This design was run with a modified .lib file in place of the original IHP SG13G2 PDK's. Gate delays, capacitances and power were changed (see the excerpt below), so these are not the results of the original IHP SG13G2. The PDK's .lef, .gds and wire RC files are unchanged.

File: src/rtl/debug_pkg.sv
// Shared definitions for the UART debug link: frame header, dump FSM states
// and field sizing helpers used by both the transmit and command-receive sides.
package debug_pkg;

  localparam logic [7:0] DBG_DUMP_HEADER = 8'hA5;

  typedef enum logic [2:0] {
    ST_IDLE,
    ST_HDR,
    ST_SNAP,
    ST_MADDR,
    ST_MBYTES,
    ST_CSUM,
    ST_DONE
  } dbg_state_e;

  function automatic int byte_len(input int width);
    return (width + 7) / 8;
  endfunction

  // PC + 32 registers + IF_ID/ID_EX/EX_MEM/MEM_WB at the default widths
  localparam int DBG_SNAP_BYTES = byte_len(32) + 32 * byte_len(32) + byte_len(64)
                                + byte_len(129) + byte_len(78) + byte_len(72);

endpackage

File: src/rtl/debug_dump_tx_snapshot_shift_reg.sv
// Snapshot holding register: parallel load of the byte-padded snapshot,
// then shifted out one byte at a time, most significant byte first.
module snapshot_shift_reg #(
  parameter int BYTES = 176
) (
  input  logic               i_clk,
  input  logic               i_rst,
  input  logic               i_load,
  input  logic [BYTES*8-1:0] i_data,
  input  logic               i_shift,
  output logic [7:0]         o_top_byte
);

  logic [BYTES*8-1:0] shift_q;

  always_ff @(posedge i_clk) begin
    if (i_rst) begin
      shift_q <= '0;
    end else if (i_load) begin
      shift_q <= i_data;
    end else if (i_shift) begin
      shift_q <= {shift_q[BYTES*8-9:0], 8'h00};
    end
  end

  assign o_top_byte = shift_q[BYTES*8-1 -: 8];

endmodule

File: src/rtl/debug_dump_tx.sv
// Debug dump serializer: header, core snapshot, data memory and XOR checksum
// streamed byte by byte into the UART TX FIFO.
//
// state     | meaning
// ST_IDLE   | waiting for i_start
// ST_HDR    | offering the 0xA5 header byte
// ST_SNAP   | shifting out the PC/register/latch snapshot
// ST_MADDR  | memory address presented, read data arrives next cycle
// ST_MBYTES | sending the current memory word, MSB byte first
// ST_CSUM   | offering the checksum byte
// ST_DONE   | one-cycle completion pulse
module debug_dump_tx
  import debug_pkg::*;
#(
  parameter int SIZE          = 32,
  parameter int NUM_REGISTERS = 32,
  parameter int MEM_SIZE      = 64,
  parameter int ADDR_WIDTH    = $clog2(MEM_SIZE),
  parameter int IF_ID_SIZE    = 64,
  parameter int ID_EX_SIZE    = 129,
  parameter int EX_MEM_SIZE   = 78,
  parameter int MEM_WB_SIZE   = 72
) (
  input  logic                          i_clk,
  input  logic                          i_rst,
  input  logic                          i_start,
  input  logic [SIZE-1:0]               i_pc,
  input  logic [NUM_REGISTERS*SIZE-1:0] i_registers_debug,
  input  logic [IF_ID_SIZE-1:0]         i_IF_ID,
  input  logic [ID_EX_SIZE-1:0]         i_ID_EX,
  input  logic [EX_MEM_SIZE-1:0]        i_EX_MEM,
  input  logic [MEM_WB_SIZE-1:0]        i_MEM_WB,
  output logic [ADDR_WIDTH-1:0]         o_debug_addr,
  input  logic [SIZE-1:0]               i_debug_data,
  output logic [7:0]                    o_tx_data,
  output logic                          o_tx_start,
  input  logic                          i_tx_full,
  output logic                          o_busy,
  output logic                          o_done
);

  localparam int WORD_B  = byte_len(SIZE);
  localparam int WORD_W  = WORD_B * 8;
  localparam int IFID_W  = byte_len(IF_ID_SIZE) * 8;
  localparam int IDEX_W  = byte_len(ID_EX_SIZE) * 8;
  localparam int EXMEM_W = byte_len(EX_MEM_SIZE) * 8;
  localparam int MEMWB_W = byte_len(MEM_WB_SIZE) * 8;
  localparam int SNAP_W  = WORD_W * (1 + NUM_REGISTERS) + IFID_W + IDEX_W + EXMEM_W + MEMWB_W;
  localparam int SNAP_B  = SNAP_W / 8;
  localparam int CNT_W   = $clog2(SNAP_B + 1);
  localparam int MB_W    = (WORD_B > 1) ? $clog2(WORD_B) : 1;
  localparam logic [ADDR_WIDTH-1:0] LAST_ADDR = ADDR_WIDTH'(MEM_SIZE - 1);

  dbg_state_e state_q, state_d;
  logic [CNT_W-1:0]      snap_cnt_q;
  logic [MB_W-1:0]       mbyte_cnt_q;
  logic [ADDR_WIDTH-1:0] addr_q;
  logic [SIZE-1:0]       word_q;
  logic                  word_vld_q;
  logic [7:0]            csum_q;

  logic [NUM_REGISTERS*WORD_W-1:0] regs_pad;
  logic [SNAP_W-1:0]               snap_word;
  logic [WORD_W-1:0]               word_pad;
  logic [7:0]                      snap_byte;
  logic [7:0]                      tx_byte;
  logic                            snap_load;
  logic                            shift_en;
  logic                            tx_accept;

  // Register 0 sits at the LSBs of the input but goes out first on the wire
  always_comb begin
    regs_pad = '0;
    for (int k = 0; k < NUM_REGISTERS; k++) begin
      regs_pad[(NUM_REGISTERS-1-k)*WORD_W +: WORD_W] = WORD_W'(i_registers_debug[k*SIZE +: SIZE]);
    end
  end

  assign snap_word = {WORD_W'(i_pc), regs_pad, IFID_W'(i_IF_ID), IDEX_W'(i_ID_EX),
                      EXMEM_W'(i_EX_MEM), MEMWB_W'(i_MEM_WB)};

  snapshot_shift_reg #(
    .BYTES(SNAP_B)
  ) u_snap (
    .i_clk     (i_clk),
    .i_rst     (i_rst),
    .i_load    (snap_load),
    .i_data    (snap_word),
    .i_shift   (shift_en),
    .o_top_byte(snap_byte)
  );

  // Read data is only valid in the first MBYTES cycle; hold it for the rest of the word
  assign word_pad = WORD_W'(word_vld_q ? word_q : i_debug_data);

  assign o_tx_start = ((state_q == ST_HDR) || (state_q == ST_SNAP) ||
                       (state_q == ST_MBYTES) || (state_q == ST_CSUM)) && !i_tx_full;
  assign tx_accept    = o_tx_start;
  assign o_tx_data    = tx_byte;
  assign o_busy       = (state_q != ST_IDLE) && (state_q != ST_DONE);
  assign o_done       = (state_q == ST_DONE);
  assign o_debug_addr = addr_q;

  always_comb begin
    state_d   = state_q;
    snap_load = 1'b0;
    shift_en  = 1'b0;
    tx_byte   = 8'h00;
    case (state_q)
      ST_IDLE: begin
        if (i_start) begin
          state_d   = ST_HDR;
          snap_load = 1'b1;
        end
      end
      ST_HDR: begin
        tx_byte = DBG_DUMP_HEADER;
        if (tx_accept) state_d = ST_SNAP;
      end
      ST_SNAP: begin
        tx_byte  = snap_byte;
        shift_en = tx_accept;
        if (tx_accept && snap_cnt_q == '0) state_d = ST_MADDR;
      end
      ST_MADDR: state_d = ST_MBYTES;
      ST_MBYTES: begin
        tx_byte = word_pad[{mbyte_cnt_q, 3'b000} +: 8];
        if (tx_accept && mbyte_cnt_q == '0) state_d = (addr_q == LAST_ADDR) ? ST_CSUM : ST_MADDR;
      end
      ST_CSUM: begin
        tx_byte = csum_q;
        if (tx_accept) state_d = ST_DONE;
      end
      ST_DONE: state_d = ST_IDLE;
      default: state_d = ST_IDLE;
    endcase
  end

  always_ff @(posedge i_clk) begin
    if (i_rst) begin
      state_q     <= ST_IDLE;
      snap_cnt_q  <= '0;
      mbyte_cnt_q <= '0;
      addr_q      <= '0;
      word_q      <= '0;
      word_vld_q  <= 1'b0;
      csum_q      <= 8'h00;
    end else begin
      state_q <= state_d;
      case (state_q)
        ST_IDLE: begin
          if (i_start) begin
            snap_cnt_q <= CNT_W'(SNAP_B - 1);
            addr_q     <= '0;
            csum_q     <= 8'h00;
          end
        end
        ST_SNAP: begin
          if (tx_accept) begin
            csum_q     <= csum_q ^ tx_byte;
            snap_cnt_q <= snap_cnt_q - 1'b1;
          end
        end
        ST_MADDR: begin
          word_vld_q  <= 1'b0;
          mbyte_cnt_q <= MB_W'(WORD_B - 1);
        end
        ST_MBYTES: begin
          if (!word_vld_q) begin
            word_q     <= i_debug_data;
            word_vld_q <= 1'b1;
          end
          if (tx_accept) begin
            csum_q      <= csum_q ^ tx_byte;
            mbyte_cnt_q <= mbyte_cnt_q - 1'b1;
            if (mbyte_cnt_q == '0 && addr_q != LAST_ADDR) addr_q <= addr_q + 1'b1;
          end
        end
        default: ;
      endcase
    end
  end

endmodule

File: config.mk
export PLATFORM = ihp-sg13g2
export DESIGN_NAME = debug_dump_tx
export DESIGN_NICKNAME = d
export VERILOG_FILES = /design/src/rtl/debug_pkg.sv /design/src/rtl/debug_dump_tx_snapshot_shift_reg.sv /design/src/rtl/debug_dump_tx.sv
export SDC_FILE = /design/constraint.sdc
export NUM_CORES = 2
export LEC_CHECK = 0
export ABC_AREA = 1
export BUFFER_PORTS_ARGS = -buffer_cell sg13g2_buf_2
export CAP_MARGIN = 40
export CORE_ASPECT_RATIO = 1.25
export CORE_UTILIZATION = 50
export CTS_CLUSTER_SIZE = 8
export DETAILED_ROUTE_END_ITERATION = 16
export LIB_FILES = /design/modified/sg13g2_stdcell_typ_1p20V_25C.lib
export PLACE_DENSITY = 0.81
export SYNTH_ARGS = -nofsm -noshare
export SYNTH_HDL_FRONTEND = slang
export SYNTH_SLANG_ARGS = --single-unit
File: constraint.sdc
create_clock -name i_clk -period 4.25 [get_ports i_clk]
set_input_delay 0.425 -clock i_clk [delete_from_list [all_inputs] [get_ports i_clk]]
set_output_delay 0.425 -clock i_clk [all_outputs]
set_load 0.03 [all_outputs]
File: ihp-sg13g2_excerpts/config.mk
# Some lines of ihp-sg13g2/config.mk
# The design's config.mk overrides what is set with ?=.
export DONT_USE_CELLS += \
sg13g2_lgcp_1 \
sg13g2_sighold \
sg13g2_slgcp_1 \
sg13g2_dfrbp_2
export IO_PLACER_V ?= Metal2
export IO_PLACER_H ?= Metal3
export MIN_ROUTING_LAYER    ?= Metal2
export MAX_ROUTING_LAYER    ?= Metal5
File: ihp-sg13g2_excerpts/tech.lef
# Some lines of ihp-sg13g2/lef/sg13g2_tech.lef
LAYER Metal1
  TYPE ROUTING ;
  DIRECTION HORIZONTAL ;
  PITCH 0.42 ;
  WIDTH 0.16 ;
END Metal1
LAYER Metal2
  TYPE ROUTING ;
  DIRECTION VERTICAL ;
  PITCH 0.48 ;
  WIDTH 0.20 ;
END Metal2
LAYER Metal3
  TYPE ROUTING ;
  DIRECTION HORIZONTAL ;
  PITCH 0.42 ;
  WIDTH 0.20 ;
END Metal3
LAYER Metal4
  TYPE ROUTING ;
  DIRECTION VERTICAL ;
  PITCH 0.48 ;
  WIDTH 0.20 ;
END Metal4
LAYER Metal5
  TYPE ROUTING ;
  DIRECTION HORIZONTAL ;
  PITCH 0.42 ;
  WIDTH 0.20 ;
END Metal5
# Some lines of ihp-sg13g2/lef/sg13g2_stdcell.lef
SITE CoreSite
  CLASS CORE ;
  SIZE 0.48 BY 3.78 ;
END CoreSite
File: ihp-sg13g2_excerpts/setRC.tcl
# Some lines of ihp-sg13g2/setRC.tcl
# Resistance in kohm and capacitance in pF, per um of wire. Final timing uses extracted values instead.
set_layer_rc -layer Metal2 -resistance 2.53519E-03 -capacitance 1.69121E-04
set_layer_rc -layer Metal3 -resistance 1.54329E-03 -capacitance 1.82832E-04
set_layer_rc -layer Metal4 -resistance 6.31424E-04 -capacitance 1.66454E-04
set_layer_rc -layer Metal5 -resistance 6.84051E-04 -capacitance 8.57431E-05
set_wire_rc -signal -resistance 2.07259E-03 -capacitance 1.73072E-04
set_wire_rc -clock -resistance 2.48603E-03 -capacitance 1.44812E-04
File: ihp-sg13g2_excerpts/modified/cells.lib
/* modified .lib: these are not the original PDK's values */
/* An excerpt, not the whole library; the values are the modified ones that the flow read. Cells:
   for some kinds of gate, the type with the most total area after synthesis. It also covers part of
   the worst setup path after synthesis. Some of that path's arcs have their delay table, with only
   the index points near the path's slews and loads. Of an arc's conditions, only those that set its
   delay on the path are kept. The other tables are samples, cut to their first index points.
   Everything else is left out. */
/* /design/modified/sg13g2_stdcell_typ_1p20V_25C.lib (modified) */
library (sg13g2_stdcell_typ_1p20V_25C) {
  delay_model : table_lookup;
  capacitive_load_unit (1,pf);
  leakage_power_unit : "1pW";
  time_unit : "1ns";
  voltage_unit : "1V";
  nom_voltage : 1.2;
  power_lut_template (POWER_7x7ds1) {
    variable_1 : input_transition_time;
    variable_2 : total_output_net_capacitance;
  }
  lu_table_template (TIMING_DELAY_7x7ds1) {
    variable_1 : input_net_transition;
    variable_2 : total_output_net_capacitance;
  }
  power_lut_template (passive_POWER_7x1ds1) {
    variable_1 : input_transition_time;
  }
  cell (sg13g2_a21o_1) {
    area : 12.7008;
    cell_leakage_power : 156.713;
    pin (X) {
      direction : "output";
      function : "((A1*A2)+B1)";
      timing () {
        related_pin : "A2";
        timing_sense : positive_unate;
        timing_type : combinational;
        when : "!B1";
        cell_fall (TIMING_DELAY_7x7ds1) {
          index_1 ("0.0186, 0.0966");
          index_2 ("0.001, 0.0234");
          values ( \
            "0.169935, 0.278906", \
            "0.222749, 0.332832" \
          );
        }
      }
      internal_power () {
        related_pin : "B1";
        rise_power (POWER_7x7ds1) {
          index_1 ("0.0186, 0.0966, 0.174");
          index_2 ("0.001, 0.0234, 0.039");
          values ( \
            "0.00693956, 0.00740161, 0.00740321", \
            "0.00654424, 0.00693638, 0.00708527", \
            "0.0065521, 0.00681326, 0.00683049" \
          );
        }
      }
    }
    pin (A1) {
      direction : "input";
      capacitance : 0.0041579;
      rise_capacitance : 0.00414627;
      fall_capacitance : 0.00416954;
    }
    pin (A2) {
      direction : "input";
      capacitance : 0.00429523;
      rise_capacitance : 0.00436263;
      fall_capacitance : 0.00422782;
    }
    pin (B1) {
      direction : "input";
      capacitance : 0.00402639;
      rise_capacitance : 0.00412482;
      fall_capacitance : 0.00392798;
    }
  }
  cell (sg13g2_and2_1) {
    area : 9.072;
    cell_leakage_power : 143.114;
    pin (X) {
      direction : "output";
      function : "(A*B)";
      timing () {
        related_pin : "A";
        timing_sense : positive_unate;
        timing_type : combinational;
        cell_rise (TIMING_DELAY_7x7ds1) {
          index_1 ("0.0186, 0.0966, 0.174");
          index_2 ("0.001, 0.0234");
          values ( \
            "0.112706, 0.229639", \
            "0.167428, 0.286017", \
            "0.203339, 0.323331" \
          );
        }
      }
    }
    pin (A) {
      direction : "input";
      capacitance : 0.00383927;
      rise_capacitance : 0.003842;
      fall_capacitance : 0.00383652;
    }
    pin (B) {
      direction : "input";
      capacitance : 0.00382954;
      rise_capacitance : 0.00391014;
      fall_capacitance : 0.00374894;
    }
  }
  cell (sg13g2_buf_16) {
    area : 45.36;
    cell_leakage_power : 1759.45;
    pin (X) {
      direction : "output";
      function : "A";
      timing () {
        related_pin : "A";
        timing_sense : positive_unate;
        timing_type : combinational;
        cell_rise (TIMING_DELAY_7x7ds1) {
          index_1 ("0.0966, 0.174, 0.3294, 0.6408");
          index_2 ("0.001, 0.3744, 0.624");
          values ( \
            "0.162881, 0.29367, 0.370175", \
            "0.205365, 0.339662, 0.415827", \
            "0.267146, 0.40885, 0.484402", \
            "0.352054, 0.511565, 0.58599" \
          );
        }
      }
    }
    pin (A) {
      direction : "input";
      capacitance : 0.0262568;
      rise_capacitance : 0.0266971;
      fall_capacitance : 0.0258166;
    }
  }
  cell (sg13g2_dfrbpq_1) {
    area : 48.9888;
    cell_leakage_power : 668.776;
    pin (Q) {
      direction : "output";
      function : "IQ";
      timing () {
        related_pin : "CLK";
        timing_sense : non_unate;
        timing_type : rising_edge;
        cell_rise (TIMING_DELAY_7x7ds1) {
          index_1 ("0.0186, 0.0966");
          index_2 ("0.001, 0.0234, 0.039");
          values ( \
            "0.284488, 0.403232, 0.482067", \
            "0.352867, 0.472658, 0.551704" \
          );
        }
      }
    }
    pin (CLK) {
      direction : "input";
      capacitance : 0.00368367;
      rise_capacitance : 0.00394924;
      fall_capacitance : 0.00337385;
      internal_power () {
        rise_power (passive_POWER_7x1ds1) {
          index_1 ("0.0186, 0.0966, 0.174");
          values ( \
            "0.0124829, 0.0120464, 0.0120762" \
          );
        }
      }
    }
    pin (D) {
      direction : "input";
      capacitance : 0.00188809;
      rise_capacitance : 0.00187467;
      fall_capacitance : 0.00190153;
    }
    pin (RESET_B) {
      direction : "input";
      capacitance : 0.00676526;
      rise_capacitance : 0.00677846;
      fall_capacitance : 0.00675425;
    }
    ff (IQ,IQN) {
      clear : "RESET_B'";
      clocked_on : "CLK";
      next_state : "D";
    }
  }
  cell (sg13g2_inv_1) {
    area : 5.4432;
    cell_leakage_power : 52.9227;
    pin (Y) {
      direction : "output";
      function : "!(A)";
    }
    pin (A) {
      direction : "input";
      capacitance : 0.00286745;
      rise_capacitance : 0.0029192;
      fall_capacitance : 0.00281571;
    }
  }
  cell (sg13g2_inv_4) {
    area : 10.8864;
    pin (Y) {
      direction : "output";
      function : "!(A)";
      timing () {
        related_pin : "A";
        timing_sense : negative_unate;
        timing_type : combinational;
        cell_rise (TIMING_DELAY_7x7ds1) {
          index_1 ("0.0186, 0.0966, 0.174");
          index_2 ("0.001, 0.0936");
          values ( \
            "0.0332529, 0.167975", \
            "0.0618213, 0.25238", \
            "0.0755621, 0.319077" \
          );
        }
      }
    }
    pin (A) {
      direction : "input";
      capacitance : 0.0112211;
      rise_capacitance : 0.0114223;
      fall_capacitance : 0.0110198;
    }
  }
  cell (sg13g2_nand2_1) {
    area : 7.2576;
    cell_leakage_power : 127.556;
    pin (Y) {
      direction : "output";
      function : "!(A*B)";
      internal_power () {
        related_pin : "B";
        rise_power (POWER_7x7ds1) {
          index_1 ("0.0186, 0.0966, 0.174");
          index_2 ("0.001, 0.0234");
          values ( \
            "0.0025895, 0.00278536", \
            "0.00238699, 0.00260465", \
            "0.00254143, 0.00252279" \
          );
        }
      }
    }
    pin (A) {
      direction : "input";
      capacitance : 0.0040403;
      rise_capacitance : 0.0040987;
      fall_capacitance : 0.00398191;
    }
    pin (B) {
      direction : "input";
      capacitance : 0.00416937;
      rise_capacitance : 0.00433444;
      fall_capacitance : 0.00400428;
    }
  }
  cell (sg13g2_nand2_2) {
    area : 10.8864;
    pin (Y) {
      direction : "output";
      function : "!(A*B)";
      timing () {
        related_pin : "A";
        timing_sense : negative_unate;
        timing_type : combinational;
        cell_fall (TIMING_DELAY_7x7ds1) {
          index_1 ("0.0966, 0.174, 0.3294");
          index_2 ("0.001, 0.0468");
          values ( \
            "0.0948952, 0.331276", \
            "0.117896, 0.401394", \
            "0.148854, 0.511713" \
          );
        }
      }
    }
    pin (A) {
      direction : "input";
      capacitance : 0.00782827;
      rise_capacitance : 0.00795791;
      fall_capacitance : 0.00769864;
    }
    pin (B) {
      direction : "input";
      capacitance : 0.00799838;
      rise_capacitance : 0.00833323;
      fall_capacitance : 0.00766353;
    }
  }
  cell (sg13g2_nor2_1) {
    area : 7.2576;
    cell_leakage_power : 115.264;
    pin (Y) {
      direction : "output";
      function : "!(A+B)";
    }
    pin (A) {
      direction : "input";
      capacitance : 0.00456102;
      rise_capacitance : 0.00451827;
      fall_capacitance : 0.00460377;
    }
    pin (B) {
      direction : "input";
      capacitance : 0.00437859;
      rise_capacitance : 0.00448915;
      fall_capacitance : 0.00426801;
    }
  }
  cell (sg13g2_nor2_2) {
    area : 10.8864;
    pin (Y) {
      direction : "output";
      function : "!(A+B)";
      timing () {
        related_pin : "B";
        timing_sense : negative_unate;
        timing_type : combinational;
        cell_rise (TIMING_DELAY_7x7ds1) {
          index_1 ("0.0186, 0.0966");
          index_2 ("0.039, 0.0648, 0.108");
          values ( \
            "0.239209, 0.362606, 0.568564", \
            "0.296876, 0.421138, 0.62768" \
          );
        }
      }
    }
    pin (A) {
      direction : "input";
      capacitance : 0.00870498;
      rise_capacitance : 0.0086364;
      fall_capacitance : 0.00877356;
    }
    pin (B) {
      direction : "input";
      capacitance : 0.00840648;
      rise_capacitance : 0.00862668;
      fall_capacitance : 0.00818626;
    }
  }
  cell (sg13g2_o21ai_1) {
    area : 9.072;
    cell_leakage_power : 134.238;
    pin (Y) {
      direction : "output";
      function : "!((A1+A2)*B1)";
      timing () {
        related_pin : "A1";
        timing_sense : negative_unate;
        timing_type : combinational;
        cell_rise (TIMING_DELAY_7x7ds1) {
          index_1 ("0.0186, 0.0966, 0.174");
          index_2 ("0.001, 0.0234, 0.039");
          values ( \
            "0.0775361, 0.259407, 0.383941", \
            "0.110604, 0.296997, 0.42186", \
            "0.132105, 0.329167, 0.454487" \
          );
        }
      }
    }
    pin (A1) {
      direction : "input";
      capacitance : 0.00492246;
      rise_capacitance : 0.0050577;
      fall_capacitance : 0.00478722;
    }
    pin (A2) {
      direction : "input";
      capacitance : 0.00487728;
      rise_capacitance : 0.00515021;
      fall_capacitance : 0.00460434;
    }
    pin (B1) {
      direction : "input";
      capacitance : 0.00468606;
      rise_capacitance : 0.00481745;
      fall_capacitance : 0.00455467;
    }
  }
  cell (sg13g2_or2_1) {
    area : 9.072;
    cell_leakage_power : 147.066;
    pin (X) {
      direction : "output";
      function : "(A+B)";
      timing () {
        related_pin : "A";
        timing_sense : positive_unate;
        timing_type : combinational;
        cell_rise (TIMING_DELAY_7x7ds1) {
          index_1 ("0.0186, 0.0966");
          index_2 ("0.001, 0.0234, 0.039");
          values ( \
            "0.0896231, 0.194522, 0.263581", \
            "0.148713, 0.254445, 0.323587" \
          );
        }
      }
    }
    pin (A) {
      direction : "input";
      capacitance : 0.00264156;
      rise_capacitance : 0.00263145;
      fall_capacitance : 0.00265166;
    }
    pin (B) {
      direction : "input";
      capacitance : 0.00245792;
      rise_capacitance : 0.00251339;
      fall_capacitance : 0.00240244;
    }
  }
  cell (sg13g2_tiehi) {
    area : 7.2576;
    cell_leakage_power : 74.3246;
    pin (L_HI) {
      direction : "output";
      function : "1";
    }
  }
  cell (sg13g2_xor2_1) {
    area : 14.5152;
    cell_leakage_power : 214.388;
    pin (X) {
      direction : "output";
      function : "(A^B)";
      timing () {
        related_pin : "A";
        timing_sense : non_unate;
        timing_type : combinational;
        cell_rise (TIMING_DELAY_7x7ds1) {
          index_1 ("0.0186, 0.0966");
          index_2 ("0.001, 0.0234");
          values ( \
            "0.0734077, 0.238334", \
            "0.109175, 0.279709" \
          );
        }
      }
    }
    pin (A) {
      direction : "input";
      capacitance : 0.00781357;
      rise_capacitance : 0.00790656;
      fall_capacitance : 0.00772056;
    }
    pin (B) {
      direction : "input";
      capacitance : 0.00698443;
      rise_capacitance : 0.00709481;
      fall_capacitance : 0.00687405;
    }
  }
}
# results with the modified .lib
# --- Word level (Yosys, flattened, before mapping) ---
# Cells that the tools add are included.
op_classes:
  eq_ne: 18
  addsub: 3
  n_shift: 1
  bitwise_logic: 1
  n_reduce_logical: 25
  mux: 27
op_table:
  columns: ["operator", "n"]
  rows:
  - ["two-way mux 1408 bit", 2]
  - ["two-way mux 32 bit", 1]
  - ["two-way mux 8 bit", 4]
  - ["case mux 8 bit (2 select lines)", 2]
  - ["case mux 8 bit (4 select lines)", 1]
  - ["variable part select 32 x 6 -> 8 bit", 1]
  - ["two-way mux 3 bit", 6]
  - ["two-way mux 6 bit", 3]
  - ["case mux 3 bit (6 select lines)", 1]
  - ["case mux 6 bit (2 select lines)", 1]
  - ["inequality test 2 bit, second input constant", 5]
  - ["nonzero test 2 bit", 5]
  - ["equality test 3 bit, second input constant", 3]
  - ["logical NOT 8 bit", 1]
  - ["inequality test 2 x 1 -> 1 bit, second input constant", 4]
  - ["subtractor 8 x 1 -> 8 bit, second input constant", 1]
  - ["bitwise XOR 8 bit", 1]
  - ["adder 6 x 1 -> 6 bit, second input constant", 1]
  - ["equality test 3 x 2 -> 1 bit, second input constant", 2]
  - ["equality test 6 bit, second input constant", 1]
  - ["inequality test 6 bit, second input constant", 1]
  - ["AND reduction 3 bit", 2]
  - ["logical AND 1 bit", 5]
  - ["AND reduction 5 bit", 1]
  - ["15 further kinds", 20]
totals:
  in_bits: 1435
  ff_bits: 1468
  output_inout_bits: 17
  word_cells: 84

# --- Depth between registers and ports, before layout ---
logic_depth:
  depth_word: 8
  ltp_mapped: 14
  mapped_depth_nobuf: 11

# --- By module ---
# Synthesis repeated with hierarchy kept, for this count alone.
hier_totals:
  cells_unflattened: 10982
  area_unflattened_um2: 150992.1
modules_own_cells:
  columns: ["module", "cells_each", "instances", "area_each_um2"]
  rows:
  - ["snapshot_shift_reg", 10465, 1, 144369.7]
  - ["debug_dump_tx", 517, 1, 6622.4]

# --- Worst setup path before layout ---
# Ideal clock, no wire load.
synth_timing:
  path_kind: "register to register"
  from: "register state_q[0]"
  to: "register u_snap.shift_q[100]"
  path_slack_ps: 1158
  period_less_slack_ps: 3092
  t_required_ps: 4023
  path_buffers: 5
  t_arrival_ps: 2865
  stages_incl_launch_ff: 15
  path_cell_list: "dfrbpq_1 buf_8 nor2_2 inv_4 nor2_2 nand2_2 inv_2 buf_8 nor2_2 buf_16 buf_16 buf_8 nand2_2 a21o_1 inv_1"
synth_between:
  elab_chain_cells: 7
synth_lines:
  columns: ["item", "line_no", "source"]
  rows:
  - ["start: declaration", "debug_dump_tx.sv:54", "dbg_state_e state_q, state_d;"]
  - ["start signal: assignment", "debug_dump_tx.sv:149", "state_q <= state_d;"]
  - ["equality test 3 x 1 -> 1 bit or equality test 3 x 2 -> 1 bit (tied branches)", "debug_dump_tx.sv:96, debug_dump_tx.sv:109", null]
  - ["logical OR 1 bit (2 in a row)", "debug_dump_tx.sv:96", "assign o_tx_start = ((state_q == ST_HDR) || (state_q == ST_SNAP) ||"]
  - ["logical OR 1 bit", "debug_dump_tx.sv:97", "(state_q == ST_MBYTES) || (state_q == ST_CSUM)) && !i_tx_full;"]
  - ["logical AND 1 bit", "debug_dump_tx.sv:97", null]
  - ["two-way mux 1 bit", "debug_dump_tx.sv:109", "case (state_q)"]
  - ["nonzero test 2 bit (no source line)", null, null]
  - ["end signal: assignment", "debug_dump_tx_snapshot_shift_reg.sv:20", "shift_q <= i_data;"]
  - ["end signal: assignment", "debug_dump_tx_snapshot_shift_reg.sv:22", "shift_q <= {shift_q[BYTES*8-9:0], 8'h00};"]
  - ["end: declaration", "debug_dump_tx_snapshot_shift_reg.sv:14", "logic [BYTES*8-1:0] shift_q;"]
# Parallel ways exist; a longest one is shown, timed or not.
# A chain may end at the register's enable or synchronous reset.

# --- Worst setup path after layout ---
layout_timing:
  from: "register state_q[2]"
  to: "register u_snap.shift_q[272]"
# The elaborated chain is that of the path after synthesis.

# --- Cells and area after synthesis, for the excerpt's cell types ---
synth_cell_usage:
  columns: ["lib_cell", "n", "total_area_um2"]
  rows:
  - ["dfrbpq_1", 1468, 71915.6]
  - ["a21o_1", 1404, 17831.9]
  - ["nand2_1", 1393, 10109.8]
  - ["inv_1", 1468, 7990.6]
  - ["buf_16", 89, 4037.0]
  - ["o21ai_1", 117, 1061.4]
  - ["nand2_2", 86, 936.2]
  - ["nor2_1", 38, 275.8]
  - ["nor2_2", 8, 87.1]
  - ["or2_1", 5, 45.4]
  - ["inv_4", 3, 32.7]
  - ["xor2_1", 1, 14.5]
  - ["and2_1", 1, 9.1]
  - ["tiehi", 1, 7.3]
  - ["other types (18)", 2077, 22453.2]
  - ["all cells", 8159, 136807.6]

# --- Slew, load and delay along the worst setup path after synthesis ---
# Ideal clock, no wire load.
synth_launch:
  path_kind: "register to register"
  launch_clock_arrival_ns: 0.0000
synth_arcs:
  columns: ["lib_cell", "pins", "edges", "input_transition_ns", "load_cap_pF", "cell_delay_ns"]
  rows:
  - ["dfrbpq_1", "CLK -> Q", "rise -> rise", 0.0000, 0.0134, 0.3338]
  - ["buf_8", "A -> X", "rise -> rise", 0.1179, 0.0366, 0.1996]
  - ["nor2_2", "A -> Y", "rise -> fall", 0.0623, 0.0110, 0.0890]
  - ["inv_4", "A -> Y", "fall -> rise", 0.0601, 0.0131, 0.0700]
  - ["nor2_2", "B -> Y", "rise -> fall", 0.0564, 0.0175, 0.0938]
  - ["nand2_2", "A -> Y", "fall -> rise", 0.0797, 0.0187, 0.1323]
  - ["inv_2", "A -> Y", "rise -> fall", 0.1129, 0.0130, 0.1177]
  - ["buf_8", "A -> X", "fall -> fall", 0.0829, 0.0668, 0.2038]
  - ["nor2_2", "B -> Y", "fall -> rise", 0.0729, 0.0534, 0.3486]
  - ["buf_16", "A -> X", "rise -> rise", 0.3942, 0.2136, 0.3676]
  - ["buf_16", "A -> X", "rise -> rise", 0.1343, 0.2537, 0.2732]
  - ["buf_8", "A -> X", "rise -> rise", 0.1368, 0.0796, 0.2404]
  - ["nand2_2", "A -> Y", "rise -> fall", 0.0981, 0.0042, 0.1121]
  - ["a21o_1", "A2 -> X", "fall -> fall", 0.0781, 0.0028, 0.2191]
  - ["inv_1", "A -> Y", "fall -> rise", 0.0544, 0.0019, 0.0644]
synth_path_end:
  t_arrival_ns: 2.8654
  t_required_ns: 4.0235
  path_slack_ns: 1.1581

# results with the modified .lib
==> results.sh <==
export IMPL_die_area_sq_um=312000
export IMPL_cts_max_level=5
export IMPL_crit_type="reg -> reg"
export IMPL_report_final_hold_viol_count=0
export IMPL_pwr_share_seq_pct=45.8
export IMPL_grt_pass1_vias=83200
export IMPL_switching_power_mw=17.1
export IMPL_numCtsBuffers=233
export IMPL_syn2layout_area_growth_pct=42.0
export IMPL_dieWidth_um=503
export IMPL_clockBufferDepth=4
export IMPL_gp_congestion=0.678
export IMPL_drtPass1Iterations=6
export IMPL_ios=1452
export IMPL_yosysTopAreaCellShare_pct=52.6
export IMPL_rsz0062_at_grt="true"
export IMPL_cp_end_kind="flip-flop"
export IMPL_drc=0
export IMPL_setup_violations=5
export IMPL_synth_common_cells="dfrbpq_1, inv_1, a21o_1, nand2_1, a22oi_1"
export IMPL_max_stage_delay_ps=470
export IMPL_cts_sinks=1468
export IMPL_use_metal3_pct=27.7
export IMPL_hp_class="in -> reg"
export IMPL_whs_ps=140
export IMPL_clock_latency_ps=1020
export IMPL_overflow=0
export IMPL_top_usage_layer="Metal2"
export IMPL_required_ps=5020
export IMPL_globalRoutemetal4Util_pct=8.60
export IMPL_ir_drop_mv=16.4
export IMPL_synth_top_area_cell="dfrbpq_1"
export IMPL_grt_max_degree=17
export IMPL_vias_per_cell=6.92
export IMPL_skew_ps=31.2
export IMPL_synth_distinct_cells=32
export IMPL_synthSimpleGateAreaFrac_pct=8.62
export IMPL_num_nets_final=14700
export IMPL_timing_final_crit_share_pct=101
export IMPL_violations="max-fanout violations, negative setup slack"
export IMPL_track_usage_pct=20.8
export IMPL_use_metal2_pct=48.6
export IMPL_place_ws_ps=-631
export IMPL_synth_xor_area_share_pct=0.0106
export IMPL_hpwlAfterDp_mm=311
export IMPL_drt_iter0_drc=13600
export IMPL_timing_fmax_ghz=0.232
export IMPL_synth_flop_cell="dfrbpq_1"
export IMPL_avgSynthCellArea_sq_um=16.8
export IMPL_ys_top_cells_by_area="dfrbpq_1, a21o_1, a22oi_1, nand2_1, inv_1"
export IMPL_core_rowCount=154
export IMPL_drv_fanout=1
export IMPL_syn_area_sq_um=137000
export IMPL_netSwitchingFraction_pct=29.2
export IMPL_grt_pass1_wl_mm=730
export IMPL_ys_seq_area_share_pct=52.6
export IMPL_ys_ff_latch=1468
export IMPL_synthMuxAreaShare_pct=0
export IMPL_crit_top_cell="buf_8"
export IMPL_power_frac_comb_pct=26.5
export IMPL_cts_root_buf="buf_16"
export IMPL_start_util_pct=50.3
export IMPL_num_vias=91800
export IMPL_path_cells="inv_8, nand3_1, nor2_2, buf_8, buf_8, buf_1, buf_8, buf_2, buf_1, a22oi_1, a21o_1, inv_1"
export IMPL_synthCells=8159
export IMPL_tap_cells=0
export IMPL_io_buffers=1451
export IMPL_clk_pin_slew_ps=60
export IMPL_start_kind="flip-flop"
export IMPL_power_internal_mw=41.4
export IMPL_worst_slack_ps=-58.8
export IMPL_slew_limit_headroom_pct=77.0
export IMPL_wl_per_cell_um=41.5
export IMPL_ant_nets=0
export IMPL_die_y_um=620
export IMPL_synth_compound_area_share_pct=25.4
export IMPL_crit_arrival_ps=5080
export IMPL_antenna_found_initial=15
export IMPL_drive_above_1_share_pct=15.7
export IMPL_p_clk_share_pct=27.7
export IMPL_path_max_fanout=8
export IMPL_routed_wl_mm=550
export IMPL_yosysWarnings=1
export IMPL_worst_pin_slew_ps=577
export IMPL_period_minus_slack_ps=4310
export IMPL_synth_comb_area_leader="compound AO/OA/AOI/OAI gates"
export IMPL_p_per_area_nw_per_um2=301
export IMPL_core_sq_um=272000
export IMPL_cts_tree="done"
export IMPL_slew_violations=0
export IMPL_cpMaxStageDelayCell="dfrbpq_2"
export IMPL_cap_violations=0
export IMPL_status="finished with violations"
export IMPL_power_leakage_nw=8610
[power groups by stage]
stage               Combinational, mW  Sequential, mW  Clock [mW]
finish                           15.5            26.8        16.2
global route                     16.1            26.9        16.6
CTS                              13.6            26.5        15.7
detailed placement               12.5            26.8           0
global placement                 12.0            26.7           0
floorplan                        11.6            26.3           0
[layout make-up]
type | instances | area [sq um]
tie | 1468 | 10700
clock buffer | 242 | 11000
inverter | 1480 | 8130
antenna | 7 | 38.1
multi-input combinational | 4556 | 46600
fill | 9954 | 77800
timing repair buffer | 4033 | 46000
sequential | 1468 | 71900
[repair_timing]
action	4_1_cts	5_1_grt
gates cloned	0	0
endpoints found under the setup margin	371	609
setup buffers	7	16
hold buffers	1376	4
gates resized for setup	50	85
pin swaps	7	15
hold endpoints to repair	1376	4
[routing by layer]
metal / vias to the layer above / routed length (um)
Metal1: 37200 / -
Metal2: 41900 / 218000
Metal3: 11500 / 201000
Metal4: 1044 / 121000
Metal5: - / 9930
[placed cells by master, fill, tap and decap left out, drive strengths merged]
master / n
a21oi: 75
or2: 5
a22oi: 1391
nor3: 8
and2: 1
xor2: 1
nor2b: 16
nand2: 1479
tiehi: 1468
nor2: 46
inv: 1480
nand2b: 5
dfrbpq: 1468
o21ai: 117
a221oi: 2
nor4: 1
antennanp: 7
a21o: 1404
nand3: 4
buf: 2895
nand4: 1
dlygate4sd3: 1380
[registers in the layout (all words and copies together), names as in the netlist]
name / cells
word_vld_q: 1
mbyte_cnt_q: 2
csum_q: 8
state_q: 3
snap_cnt_q: 8
o_debug_addr: 6
u_snap.shift_q: 1408
word_q: 32
[worst paths after layout]
check,from,end,slack (ps),depth (start not counted)
worst max-delay path,state_q[2],u_snap.shift_q[272],-60,12
worst min-delay path,i_debug_data[28],word_q[28],140,4
worst max register to register,state_q[2],u_snap.shift_q[272],-60,12
worst min register to register,word_q[28],word_q[28],630,2
[critical path, delay by kind of cell, from the launching register on]
kind,cells,cell delay (ps)
DFF,1,470
buffers and inverters,8,2160
AOI/OAI and AO/OA,2,700
and+or+nand+nor,2,750
[cells by family (layout without fill, tap and decap cells)]
kind of cell | Yosys count | count (layout)
compound gates | 2989 | 2989
xor+xnor | 1 | 1
buf+inv | 2134 | 5755
flops | 1468 | 1468
other cells | 1 | 1475
simple gates | 1566 | 1566
[through the flow]
| step | power [mW] | TNS (ps) | cells | utilization, % | area, sq um |
|---|---|---|---|---|---|
| after floorplan | 37.9 | 0 | 9626 | - | 148000 |
| after global placement | 38.8 | 0 | 11600 | 58.8 | 160000 |
| after detailed placement | 39.3 | -55080 | 11600 | 58.9 | 160000 |
| after CTS | 55.9 | -1.15 | 13200 | 71.2 | 194000 |
| after global routing | 59.5 | -1370 | 13300 | 71.4 | 194000 |
| final | 58.5 | -200 | 13300 | 71.4 | 194000 |
Note: power is estimated with default switching activity, not from simulation.
